--- src/rtl/adder_4bit_serial_ctrl.sv ---
// rtl/adder_4bit_serial_ctrl.sv - nibble-serial wide adder controller around an external adder_4bit
module adder_4bit_serial_ctrl #(
   parameter  int NIBBLES = 4,
   localparam int W       = 4 * NIBBLES,
   localparam int IDXW    = (NIBBLES > 1) ? $clog2(NIBBLES) : 1
) (
   input  logic         i_clk,
   input  logic         i_rst,
   // upstream operand handshake
   input  logic         i_valid,
   output logic         o_ready,
   input  logic [W-1:0] i_a,
   input  logic [W-1:0] i_b,
   input  logic         i_cin,
   // adder_4bit side
   output logic [3:0]   o_add_a,
   output logic [3:0]   o_add_b,
   output logic         o_add_cin,
   input  logic [3:0]   i_add_sum,
   input  logic         i_add_cout,
   // downstream result handshake
   output logic         o_valid,
   input  logic         i_ready,
   output logic [W-1:0] o_sum,
   output logic         o_cout,
   output logic         o_busy
);

   typedef enum logic [1:0] {
      IDLE = 2'd0,
      RUN  = 2'd1,
      DONE = 2'd2
   } state_t;

   state_t            state_q;
   state_t            state_d;

   logic [W-1:0]      a_q;
   logic [W-1:0]      b_q;
   logic              cin_q;
   logic              carry_q;
   logic [IDXW-1:0]   idx_q;
   logic [W-1:0]      sum_q;
   logic              cout_q;

   logic              last_nibble;
   logic [IDXW+1:0]   bit_base;

   // Bit offset of the nibble currently being fed to the adder.
   assign bit_base    = {idx_q, 2'b00};
   assign last_nibble = (idx_q == IDXW'(NIBBLES - 1));

   assign o_sum  = sum_q;
   assign o_cout = cout_q;

   // State register; reset always returns to IDLE and drops any pending result.
   always_ff @(posedge i_clk) begin
      if (i_rst) begin
         state_q <= IDLE;
      end else begin
         state_q <= state_d;
      end
   end

   // Next-state and handshake/adder-port decode.
   always_comb begin
      state_d   = state_q;
      o_ready   = 1'b0;
      o_valid   = 1'b0;
      o_busy    = 1'b0;
      o_add_a   = 4'd0;
      o_add_b   = 4'd0;
      o_add_cin = 1'b0;
      case (state_q)
         IDLE: begin
            // o_ready is suppressed during reset so no operand is taken.
            o_ready = ~i_rst;
            if (i_valid) begin
               state_d = RUN;
            end
         end
         RUN: begin
            o_busy    = 1'b1;
            // Adder inputs come only from registers: no path from i_add_* here.
            o_add_a   = a_q[bit_base +: 4];
            o_add_b   = b_q[bit_base +: 4];
            o_add_cin = (idx_q == '0) ? cin_q : carry_q;
            if (last_nibble) begin
               state_d = DONE;
            end
         end
         DONE: begin
            o_busy  = 1'b1;
            // Result is withdrawn while reset is asserted so no transfer happens.
            o_valid = ~i_rst;
            if (i_ready) begin
               state_d = IDLE;
            end
         end
         default: begin
            state_d = IDLE;
         end
      endcase
   end

   // Operand capture, nibble-by-nibble sum collection and carry chaining.
   always_ff @(posedge i_clk) begin
      if (i_rst) begin
         a_q     <= '0;
         b_q     <= '0;
         cin_q   <= 1'b0;
         carry_q <= 1'b0;
         idx_q   <= '0;
         sum_q   <= '0;
         cout_q  <= 1'b0;
      end else begin
         case (state_q)
            IDLE: begin
               if (i_valid) begin
                  a_q   <= i_a;
                  b_q   <= i_b;
                  cin_q <= i_cin;
                  idx_q <= '0;
               end
            end
            RUN: begin
               sum_q[bit_base +: 4] <= i_add_sum;
               carry_q              <= i_add_cout;
               if (last_nibble) begin
                  cout_q <= i_add_cout;
                  idx_q  <= '0;
               end else begin
                  idx_q  <= idx_q + 1'b1;
               end
            end
            default: begin
               // DONE holds the result untouched until the next operation.
            end
         endcase
      end
   end

endmodule

--- config.mk ---
export PLATFORM = asap7
export DESIGN_NAME = adder_4bit_serial_ctrl
export DESIGN_NICKNAME = d
export VERILOG_FILES = /design/src/rtl/adder_4bit_serial_ctrl.sv
export SDC_FILE = /design/constraint.sdc
export NUM_CORES = 1
export LEC_CHECK = 0
export BUFFER_PORTS_ARGS = -buffer_cell BUFx2_ASAP7_75t_R
export CAP_MARGIN = 20
export CORE_MARGIN = 0.5
export CORE_UTILIZATION = 49
export CORNER = WC
export CTS_CLUSTER_SIZE = 30
export DETAILED_ROUTE_END_ITERATION = 6
export PLACE_DENSITY = 0.82
export SLEW_MARGIN = 25
export SYNTH_ARGS = -nofsm -noshare
export SYNTH_HDL_FRONTEND = slang
export SYNTH_SLANG_ARGS = --single-unit
--- constraint.sdc ---
# times in ps, capacitances in fF
create_clock -name i_clk -period 820 [get_ports i_clk]
set_input_delay 123 -clock i_clk [delete_from_list [all_inputs] [get_ports i_clk]]
set_output_delay 123 -clock i_clk [all_outputs]
set_load 2 [all_outputs]
==> implementation parameters, run 1 <==
Parameter                              Value

Power
  Relative contribution of the clock network to total power    27.9%
  Static leakage power    550 nW
  Net switching fraction of the power    26.3%
  Worst supply voltage drop on vdd    1.12 mV
  Sequential group share of total power    53.4%
  Cell area power density    3030 nW/µm²
  Power share of the combinational group    18.7%
  P_sw    0.0000351 W
  Internal power of the cells    0.0000977 W

Placed design
  Worst setup slack after placement    294 ps
  Standard cell area after detailed placement    43.0 µm²
  Detailed Place HPWL    476 µm
  Routability congestion estimate    0.532
  IO buf count    70

Clock tree
  Number of buffers on the longest clock path    2
  Clock Pin Slew Worst Setup and Hold Paths    76 ps
  Clock buffers created by TritonCTS    5
  Count of cells resized by post-cts repair    0
  Worst-Skew Late Latency    91 ps
  # hold bufs at CTS    0
  Clock tree from TritonCTS    built
  Level count of the clock H-tree    2
  Clock Root Buffer    BUFx2_ASAP7_75t_R
  Total setup buffers inserted after CTS    0
  TritonCTS Sinks    55

Synth
  Cells after Synth    327
  Average cell area after synthesis    0.124 µm²
  Total nets after synthesis    369
  Synth top area cells    DFFHQNx1_ASAP7_75t_R, OA211x2_ASAP7_75t_R, NAND2x1_ASAP7_75t_R, BUFx3_ASAP7_75t_R, OAI21x1_ASAP7_75t_R
  Largest family of logic cells by synthesized area    compound AO/OA/AOI/OAI gates
  Post-Syn Area    40.6 µm²
  Xor and xnor area share after synthesis    0.395%
  Share of synthesized area occupied by flip-flops and latches    39.5%
  Share of the synthesized area in compound gates (AO/OA/AOI/OAI)    23.5%
  YS warnings    1
  Flops & latches, synth    55
  Area share of the largest cell type after synthesis    39.5%
  Post-synthesis share of cell area spent on full adders, half adders and majority gates    0%
  Netlist cell types    22
  Simple logic cell fraction of the synthesized area    19.6%
  Synth area leader    DFFHQNx1_ASAP7_75t_R

Layout
  Number of filler cells placed in the layout    463
  Proportion of layout cells with a drive suffix above 1    43.3%
  Area of combinational cells with multiple inputs    17.7 µm²
  Most common library cell in the layout ignoring fill and taps    BUFx2_ASAP7_75t_R
  Commonest cells after routing, fill and taps aside    BUFx2_ASAP7_75t_R, NAND2x1_ASAP7_75t_R, DFFHQNx1_ASAP7_75t_R, OA211x2_ASAP7_75t_R, INVx1_ASAP7_75t_R
  FF/Latch Area    16.1 µm²
  Area grow syn2layout    8.43%
  Final instance area    44.0 µm²
  Post-layout net count    392
  Number of diodes    0

Status
  Status    complete, no violations

Floorplan
  Die outline width    10.1 µm
  Core area    80.4 µm²
  Number of placed I/O pins    71
  Total die area    102 µm²
  Die height    10.1 µm
  Number of rows in the core area    33
  Effective utilization at floorplan    50.6%

Timing
  Period Utilization, post-route    77.5%
  Count of final hold-check violations    0
  Worst rel slew slack    34.2%
  Skew final    13.9 ps
  Final setup violation count    0
  Worst Max-Slew Pin Slew    211 ps
  Worst hold slack    64.1 ps
  RSZ-0062 raised after global routing    no
  Upper clock frequency limit    1570 MHz
  Post-layout minimum cycle time    636 ps
  Max-slew violation total from the final report    0
  Total Neg Setup Slack    0 ps
  Final Worst Setup Slack    184 ps

Routing
  Antenna Violating Nets Remaining    0
  Drt pass-1 iters    4
  M4 routed WL    57 µm
  M3 routed wirelength    328 µm
  Number of remaining DRC errors    0
  Detailed-route via count    2,675
  Routed vias/inst    6.41
  Number of DRC violations after detailed-routing iteration 0    95
  Routed wire length    659 µm
  Routed length on M2    255 µm
  Avg WL per Cell    1.58 µm

Min path
  Path class of the lowest-slack min-delay path    primary input to register

Worst setup path
  WP data required    697 ps
  Element type at the critical path end    output pin
  Sort of element at the start of the critical path    register
  CP Data Arrival Time    513 ps
  Maximum fanout encountered on the critical timing path    16
  Kind of critical path    register to output pin

GRT
  GRT Util Overall    8.18%
  Number of global-route vias before repair    2,559
  Pin count of the biggest net entering global routing    43
  First-pass GRT wire length    1080 µm
  Overflow left after global routing    0

Job
  Count of max-cap constraint violations    0
==> sequential cells by signal, summed over array words and instances (netlist names) <==
signal and flops:
idx_q 2, b_q 16, a_q 16, o_sum 16, o_cout 1, state_q 2, carry_q 1, cin_q 1
==> power by group through the flow <==
| stage | combinational, W | clock, W | sequential, W |
|---|---|---|---|
| 2_1_floorplan | 0.0000255 | 0 | 0.0000727 |
| 3_3_place_gp | 0.0000235 | 0 | 0.0000744 |
| 3_5_place_dp | 0.0000249 | 0 | 0.0000736 |
| 4_1_cts | 0.0000250 | 0.0000372 | 0.0000712 |
| 5_1_grt | 0.0000263 | 0.0000388 | 0.0000716 |
| 6_report | 0.0000249 | 0.0000372 | 0.0000712 |
==> worst max-delay path: stages, from the launching register on <==
cell and delay (ps):
DFFHQNx1_ASAP7_75t_R 165, INVx1_ASAP7_75t_R 97, OA211x2_ASAP7_75t_R 90, OA21x2_ASAP7_75t_R 39
BUFx2_ASAP7_75t_R 34
==> per-stage QoR <==
| stage | cells | total power (W) | util, % |
|---|---|---|---|
| 6_report | 417 | 0.000133 | 54.8 |
| 5_1_grt | 417 | 0.000137 | 54.8 |
| 4_1_cts | 417 | 0.000133 | 54.8 |
| 3_5_place_dp | 409 | 0.0000985 | 53.5 |
| 3_3_place_gp | 407 | 0.0000978 | 53.1 |
| 2_1_floorplan | 327 | 0.0000982 | - |
==> layout make-up <==
class                           count  area share [%]
Inverter                           40            4.10
Timing Repair Buffer               73            12.6
Tap cell                           66            4.37
Clock inverter                      1           0.232
Clock buffer                        7            2.09
Sequential cell                    55            36.4
Multi-Input combinational cell    175            40.1
==> cells by family after synthesis <==
kind of cell	after synthesis
AO/OA/AOI/OAI	84
flip-flops	55
XOR/XNOR	1
AND/OR/NAND/NOR	90
buffers and inverters	97
==> path summary, 6_finish.rpt <==
| kind | from | endpoint | slack (ps) | depth (start not counted) |
|---|---|---|---|---|
| max | idx_q[1] | o_add_a[2] | 184 | 4 |
| min | i_ready | state_q[1] | 64 | 3 |
| max reg2reg | state_q[1] | a_q[3] | 274 | 5 |
| min reg2reg | o_sum[5] | o_sum[5] | 92 | 2 |
==> cell usage after synthesis <==
cell	n
AO21x1_ASAP7_75t_R	3
AND2x2_ASAP7_75t_R	1
BUFx2_ASAP7_75t_R	19
OA21x2_ASAP7_75t_R	10
INVx1_ASAP7_75t_R	39
OAI21x1_ASAP7_75t_R	16
AND4x1_ASAP7_75t_R	2
OR3x2_ASAP7_75t_R	1
BUFx6f_ASAP7_75t_R	4
AOI21x1_ASAP7_75t_R	4
OR3x1_ASAP7_75t_R	20
DFFHQNx1_ASAP7_75t_R	55
BUFx12f_ASAP7_75t_R	1
OR2x2_ASAP7_75t_R	4
XOR2x2_ASAP7_75t_R	1
OA211x2_ASAP7_75t_R	51
INVx4_ASAP7_75t_R	1
BUFx3_ASAP7_75t_R	33
OR4x1_ASAP7_75t_R	2
NOR2x1_ASAP7_75t_R	2
NAND2x1_ASAP7_75t_R	54
AND3x1_ASAP7_75t_R	4
==> layer usage <==
metal	track usage, %	vias up	share of wire [%]
M1	-	1097	-
M2	18.4	1384	39
M3	17.0	158	50
M4	2.07	36	8.6
M5	2.15	0	2.6
M6	0	0	0
M7	0	-	0
Note: power is estimated with default switching activity, not from simulation.
==> inputs of run 2 (changes only) <==
--- a/config.mk
+++ b/config.mk
@@ -5,6 +5,7 @@
 export SDC_FILE = /design/constraint.sdc
 export NUM_CORES = 1
 export LEC_CHECK = 0
+export ABC_AREA = 1
 export BUFFER_PORTS_ARGS = -buffer_cell BUFx2_ASAP7_75t_R
 export CAP_MARGIN = 20
 export CORE_MARGIN = 0.5
@@ -12,7 +13,7 @@
 export CORNER = WC
 export CTS_CLUSTER_SIZE = 30
 export DETAILED_ROUTE_END_ITERATION = 6
-export PLACE_DENSITY = 0.82
+export PLACE_DENSITY = 0.84
 export SLEW_MARGIN = 25
 export SYNTH_ARGS = -nofsm -noshare
 export SYNTH_HDL_FRONTEND = slang
==> constraint.sdc (replaced) <==
# times in ps, capacitances in fF
create_clock -name i_clk -period 510 [get_ports i_clk]
set_input_delay 76.5 -clock i_clk [delete_from_list [all_inputs] [get_ports i_clk]]
set_output_delay 76.5 -clock i_clk [all_outputs]
set_load 2 [all_outputs]
==> implementation parameters, run 2 <==
Parameter                              Value

Status
  Status    complete, no violations

Synth
  Netlist cell types    25 (+14%)
  Total nets after synthesis    381 (+3.3%)
  Flops & latches, synth    55 (unchanged)
  Area share of the largest cell type after synthesis    33.2% (-6.2 points)
  Xor and xnor area share after synthesis    0.332% (-0.062 points)
  Synth area leader    DFFHQNx1_ASAP7_75t_R
  Share of the synthesized area in compound gates (AO/OA/AOI/OAI)    24.0% (+0.45 points)
  Post-Syn Area    48.2 µm² (+19%)
  YS warnings    1 (unchanged)
  Cells after Synth    339 (+3.7%)
  Average cell area after synthesis    0.142 µm² (+15%)
  Simple logic cell fraction of the synthesized area    31.7% (+12 points)
  Share of synthesized area occupied by flip-flops and latches    33.2% (-6.2 points)
  Proportion of synthesized flip-flops having asynchronous set or reset    0% (unchanged)
  Post-synthesis share of cell area spent on full adders, half adders and majority gates    0% (unchanged)
  Largest family of logic cells by synthesized area    simple AND/OR/NAND/NOR gates
  Most frequent cells after synthesis    OAI21x1_ASAP7_75t_R, DFFHQNx1_ASAP7_75t_R, NOR2x1_ASAP7_75t_R
  Synth top area cells    DFFHQNx1_ASAP7_75t_R, OAI21x1_ASAP7_75t_R, NOR2x2_ASAP7_75t_R, NOR2x1_ASAP7_75t_R, AOI21x1_ASAP7_75t_R
  Most used flip-flop cell after synthesis    DFFHQNx1_ASAP7_75t_R
  Most frequently used cell type in the post-synthesis netlist    OAI21x1_ASAP7_75t_R

Layout
  Final core utilization    55.7% (+0.84 points)
  Post-layout net count    447 (+14%)
  Most common library cell in the layout ignoring fill and taps    BUFx2_ASAP7_75t_R
  Area grow syn2layout    10.8%
  Number of filler cells placed in the layout    488 (+5.4%)
  Number of diodes    0 (unchanged)
  Commonest cells after routing, fill and taps aside    BUFx2_ASAP7_75t_R, OAI21x1_ASAP7_75t_R, DFFHQNx1_ASAP7_75t_R, NOR2x1_ASAP7_75t_R, AND2x2_ASAP7_75t_R
  Proportion of layout cells with a drive suffix above 1    41.9% (-1.4 points)
  Post-route non-filler standard cell count    478 (+15%)

Routing
  Drt pass-1 iters    3 (-1)
  Routed wire length    732 µm (+11%)
  Antenna Violating Nets Remaining    0 (unchanged)
  Routed vias/inst    6.04 (-5.8%)
  Number of remaining DRC errors    0 (unchanged)
  Detailed-route via count    2,889 (+8.0%)
  Number of DRC violations after detailed-routing iteration 0    47 (-51%)
  Avg WL per Cell    1.53 µm (-3.1%)

Timing
  Skew final    9.01 ps (-4.90 ps)
  Count of final hold-check violations    0 (unchanged)
  Worst Max-Slew Pin Slew    197 ps (-13.9 ps)
  Period Utilization, post-route    94.0%
  Worst hold slack    5.85 ps (-58.2 ps)
  Worst rel slew slack    38.5% (+4.3 points)
  Upper clock frequency limit    2090 MHz
  Max-slew violation total from the final report    0 (unchanged)
  Post-layout minimum cycle time    480 ps
  RSZ-0062 raised after global routing    no
  Final Worst Setup Slack    30.4 ps (-154 ps)
  Final setup violation count    0 (unchanged)
  Total Neg Setup Slack    0 ps (unchanged)

Clock tree
  Clock Root Buffer    BUFx2_ASAP7_75t_R
  Clock buffers created by TritonCTS    5 (unchanged)
  Number of buffers on the longest clock path    2 (unchanged)
  Clock tree from TritonCTS    built
  Worst-Skew Late Latency    87 ps (-4 ps)
  Level count of the clock H-tree    2 (unchanged)
  Clock Pin Slew Worst Setup and Hold Paths    79 ps (+2 ps)
  TritonCTS Sinks    55 (unchanged)
  Count of cells resized by post-cts repair    0 (unchanged)

GRT
  M3 track demand over resource in global routing    16.9% (-0.083 points)
  M4 routing resource usage after global routing    2.70% (+0.63 points)
  M2 Use GR    17.8% (-0.65 points)
  First-pass GRT wire length    1280 µm (+19%)
  Pin count of the biggest net entering global routing    23 (-47%)
  GRT Util Overall    8.07% (-0.12 points)
  Number of global-route vias before repair    2,972 (+16%)
  GRT Max-Usage Layer    M2
  Overflow left after global routing    0 (unchanged)

Floorplan
  Number of rows in the core area    36 (+9.1%)
  Core area    96.1 µm² (+20%)
  Effective utilization at floorplan    50.2% (-0.33 points)
  Die outline width    10.9 µm (+8.1%)
  Number of placed I/O pins    71 (unchanged)
  Die height    10.9 µm (+8.1%)
  Total die area    119 µm² (+17%)

Power
  Static leakage power    599 nW (+9.0%)
  Worst supply voltage drop on vdd    1.32 mV (+17%)
  Power share of the combinational group    28.5% (+9.8 points)
  Internal power of the cells    0.000144 W (+48%)
  Relative contribution of the clock network to total power    19.3% (-8.6 points)
  Net switching fraction of the power    33.1% (+6.8 points)
  P_sw    0.0000716 W (+100%)
  Sequential group share of total power    52.2% (-1.2 points)
  Cell area power density    4050 nW/µm² (+34%)

Placed design
  Placed Cells    467 (+14%)
  Routability congestion estimate    0.512 (-3.8%)
  Detailed Place HPWL    578 µm (+22%)
  Worst setup slack after placement    101 ps (-193 ps)
  IO buf count    70 (unchanged)

Worst setup path
  Reg-to-reg slack, setup    103 ps (-171 ps)
  CP Data Arrival Time    403 ps (-110 ps)
  WP data required    434 ps (-263 ps)
  Worst reg-to-reg path cell count    4 (-1)
  Kind of critical path    register to output pin
  Element type at the critical path end    output pin
  Sort of element at the start of the critical path    register
  End of the critical path    o_add_a[1]
  Startpoint of the lowest-slack register-to-register path    state_q[1]
  Critical path origin    idx_q[0]
  Worst reg2reg endpoint    o_sum[0]
  Maximum fanout encountered on the critical timing path    16 (unchanged)

Min path
  Path class of the lowest-slack min-delay path    primary input to register

Job
  Count of max-cap constraint violations    0 (unchanged)
[run 2: power by group through the flow]
stage                     sequential, W  combinational, W  clock (W)
after floorplan                0.000116         0.0000563          0
after global placement         0.000118         0.0000604          0
after detailed placement       0.000118         0.0000611          0
after CTS                      0.000113         0.0000621  0.0000426
after global routing           0.000114         0.0000646  0.0000452
final                          0.000113         0.0000616  0.0000418
[run 2: cells by family (layout without fill, tap and decap cells)]
family | count (synthesis) | after routing
XOR/XNOR | 1 | 1
flip-flops | 55 | 55
AND/OR/NAND/NOR | 135 | 135
buffers and inverters | 49 | 116
AO/OA/AOI/OAI | 99 | 99
[run 2: through the flow]
step	total power [W]	instance area, µm²
after CTS	0.000218	53.4
after floorplan	0.000173	48.2
after detailed placement	0.000179	52.7
after global routing	0.000224	53.5
after global placement	0.000178	52.7
final	0.000216	53.5
[run 2: worst min path at each step]
| stage | startpoint | slack, ps | to | cells past startpoint |
|---|---|---|---|---|
| detailed placement | carry_q | 82 | carry_q | 1 |
| finish | i_b[14] | 6 | b_q[14] | 3 |
| floorplan | carry_q | 79 | carry_q | 1 |
| global placement | carry_q | 82 | carry_q | 1 |
| global route | i_b[13] | 0.3 | b_q[13] | 3 |
| CTS | i_a[1] | 5 | a_q[1] | 3 |
[run 2: repair_timing]
item,CTS,global route
setup endpoints to repair,9,0
setup buffers,2,0
hold endpoints to repair,0,1
hold buffers,0,1
[run 2: routing by layer]
layer / up-vias / share of wire [%] / wire length [µm]
M7: - / 0 / 0
M6: 0 / 0 / 0
M5: 2 / 2.6 / 19
M4: 37 / 7.7 / 56
M3: 121 / 51 / 376
M2: 1508 / 38 / 279
M1: 1221 / - / -
[run 2: layout make-up]
cell class / count / area, µm² / area share [%]
Clock inverter: 2 / 0.146 / 0.273
Tap cell: 72 / 2.10 / 3.93
Timing Repair Buffer: 85 / 6.50 / 12.2
Sequential cell: 55 / 16.1 / 30.0
Inverter: 23 / 1.18 / 2.21
Clock buffer: 6 / 0.437 / 0.818
Multi-Input combinational cell: 235 / 27.0 / 50.6
[run 2: worst max-delay path: stages (launching register included)]
cell	delay, ps
DFFHQNx2_ASAP7_75t_R	116
BUFx3_ASAP7_75t_R	72
NOR2x1_ASAP7_75t_R	35
OAI21x1_ASAP7_75t_R	26
AOI21x1_ASAP7_75t_R	20
BUFx2_ASAP7_75t_R	40
==> inputs of run 3 (changes only) <==
--- a/config.mk
+++ b/config.mk
@@ -13,6 +13,7 @@
 export CORNER = WC
 export CTS_CLUSTER_SIZE = 30
 export DETAILED_ROUTE_END_ITERATION = 6
+export GPL_TIMING_DRIVEN = 0
 export PLACE_DENSITY = 0.84
 export SLEW_MARGIN = 25
 export SYNTH_ARGS = -nofsm -noshare
==> constraint.sdc (replaced) <==
# times in ps, capacitances in fF
create_clock -name i_clk -period 510 [get_ports i_clk]
set_input_delay 76.5 -clock i_clk [delete_from_list [all_inputs] [get_ports i_clk]]
set_output_delay 76.5 -clock i_clk [all_outputs]
set_load 5 [all_outputs]
==> implementation parameters, run 3 (same netlist as run 2, synthesis figures left out) <==
Parameter                              Value

Placed design
  Detailed Place HPWL    619 µm (+7.0%)
  IO buf count    69 (-1.4%)
  Routability congestion estimate    0.516 (+0.66%)

Clock tree
  Level count of the clock H-tree    2 (unchanged)
  Worst-Skew Late Latency    89 ps (+2 ps)
  TritonCTS Sinks    55 (unchanged)
  Clock Pin Slew Worst Setup and Hold Paths    79 ps (about the same)
  Clock tree from TritonCTS    built
  Clock Root Buffer    BUFx2_ASAP7_75t_R
  Clock buffers created by TritonCTS    5 (unchanged)
  Number of buffers on the longest clock path    2 (unchanged)

Worst setup path
  Kind of critical path    register to output pin
  Sort of element at the start of the critical path    register
  WP data required    434 ps (about the same)
  Element type at the critical path end    output pin
  CP Data Arrival Time    409 ps (+6 ps)
  Maximum fanout encountered on the critical timing path    10 (-6)

Routing
  Number of DRC violations after detailed-routing iteration 0    69 (+47%)
  Drt pass-1 iters    2 (-1)
  Number of remaining DRC errors    0 (unchanged)
  Avg WL per Cell    1.55 µm (+1.5%)
  Detailed-route via count    3,054 (+5.7%)
  Routed vias/inst    6.11 (+1.1%)
  Antenna Violating Nets Remaining    0 (unchanged)
  Routed wire length    777 µm (+6.1%)

Timing
  Skew final    11.3 ps (+2.32 ps)
  Final setup violation count    0 (unchanged)
  Post-layout minimum cycle time    485 ps (+5.87 ps)
  Count of final hold-check violations    0 (unchanged)
  Worst rel slew slack    63.3% (+25 points)
  Worst Max-Slew Pin Slew    117 ps (-79.4 ps)
  RSZ-0062 raised after global routing    no
  Total Neg Setup Slack    0 ps (unchanged)
  Upper clock frequency limit    2060 MHz (-1.2%)
  Period Utilization, post-route    95.2% (+1.2 points)
  Max-slew violation total from the final report    0 (unchanged)

Power
  Static leakage power    680 nW (+13%)
  Worst supply voltage drop on vdd    1.45 mV (+10%)
  Cell area power density    4110 nW/µm² (+1.5%)

Layout
  Number of filler cells placed in the layout    476 (-2.5%)
  Number of diodes    0 (unchanged)
  Most common library cell in the layout ignoring fill and taps    BUFx2_ASAP7_75t_R
  Area grow syn2layout    18.2%
  Area of combinational cells with multiple inputs    27.0 µm² (unchanged)
  FF/Latch Area    16.1 µm² (unchanged)
  Commonest cells after routing, fill and taps aside    BUFx2_ASAP7_75t_R, OAI21x1_ASAP7_75t_R, DFFHQNx1_ASAP7_75t_R, NOR2x1_ASAP7_75t_R, AND2x2_ASAP7_75t_R
  Final core utilization    59.4% (+3.7 points)
  Proportion of layout cells with a drive suffix above 1    44.9% (+3.0 points)
  Post-layout net count    469 (+4.9%)

Floorplan
  Die height    10.9 µm (unchanged)
  Effective utilization at floorplan    50.2% (unchanged)
  Number of placed I/O pins    71 (unchanged)
  Die outline width    10.9 µm (unchanged)
  Number of rows in the core area    36 (unchanged)
  Core area    96.1 µm² (unchanged)
  Total die area    119 µm² (unchanged)

GRT
  First-pass GRT wire length    1310 µm (+1.9%)
  GRT Util Overall    8.32% (+0.25 points)
  Pin count of the biggest net entering global routing    17 (-26%)
  Overflow left after global routing    0 (unchanged)
  Number of global-route vias before repair    2,961 (-0.37%)

Min path
  Path class of the lowest-slack min-delay path    primary input to register

Status
  Status    complete, no violations

Job
  Count of max-cap constraint violations    0 (unchanged)
run 3: path summary, 6_finish.rpt:
check / from / depth (start not counted) / slack, ps / end
worst min-delay path: i_a[2] / 3 / 6 / a_q[2]
worst max register to register: state_q[0] / 6 / 170 / b_q[11]
worst max-delay path: idx_q[0] / 7 / 25 / o_add_b[2]
worst min register to register: carry_q / 1 / 82 / carry_q
run 3: layout make-up:
| cell class | count | area share [%] |
|---|---|---|
| Tap cell | 72 | 3.68 |
| Multi-Input combinational cell | 235 | 47.4 |
| Buffer | 26 | 6.98 |
| Sequential cell | 55 | 28.2 |
| Timing Repair Buffer | 81 | 10.4 |
| Inverter | 23 | 2.07 |
| Clock buffer | 7 | 1.20 |
| Clock inverter | 1 | 0.128 |
run 3: worst max-delay path: stages (launching register included):
cell and delay, ps:
DFFHQNx1_ASAP7_75t_R 96, BUFx6f_ASAP7_75t_R 40, INVx4_ASAP7_75t_R 30, BUFx6f_ASAP7_75t_R 45, NOR2x1_ASAP7_75t_R 21, OAI21x1_ASAP7_75t_R 23, AOI21x1_ASAP7_75t_R 20, BUFx2_ASAP7_75t_R 44
run 3: metrics by stage:
step           hold WS, ps  total power [W]  instance area (µm²)  setup slack (ps)  cells
2_1_floorplan         79.0         0.000175                 48.2               132    339
3_3_place_gp          80.9         0.000187                 55.4              98.9    480
3_5_place_dp          83.3         0.000188                 55.4              95.9    480
4_1_cts               5.17         0.000234                 56.1              2.23    488
5_1_grt             0.0897         0.000241                 57.0              3.89    500
6_report              6.02         0.000234                 57.0              24.6    500
run 3: what timing repair did:
item / CTS / global route
endpoints found under the setup margin: 9 / 9
setup buffers: 0 / 3
hold endpoints to repair: 0 / 9
hold buffers: 0 / 9
gates resized for setup: 1 / 0
run 3: metal layers:
metal,vias up,wire length [µm],part of all wire (%),track usage (%)
M2,1621,302,39,18.5
M7,-,0,0,0
M1,1265,-,-,-
M5,0,26,3.3,2.07
M3,131,394,51,17.2
M6,0,0,0,0
M4,37,54,6.9,2.53
run 3: power by group:
group / switching [W] / total [W] / internal, W
Clock: 0.0000314 / 0.0000494 / 0.0000179
Combinational: 0.0000410 / 0.0000724 / 0.0000308
Sequential: 0.00000389 / 0.000113 / 0.000109
Total: 0.0000763 / 0.000234 / 0.000157
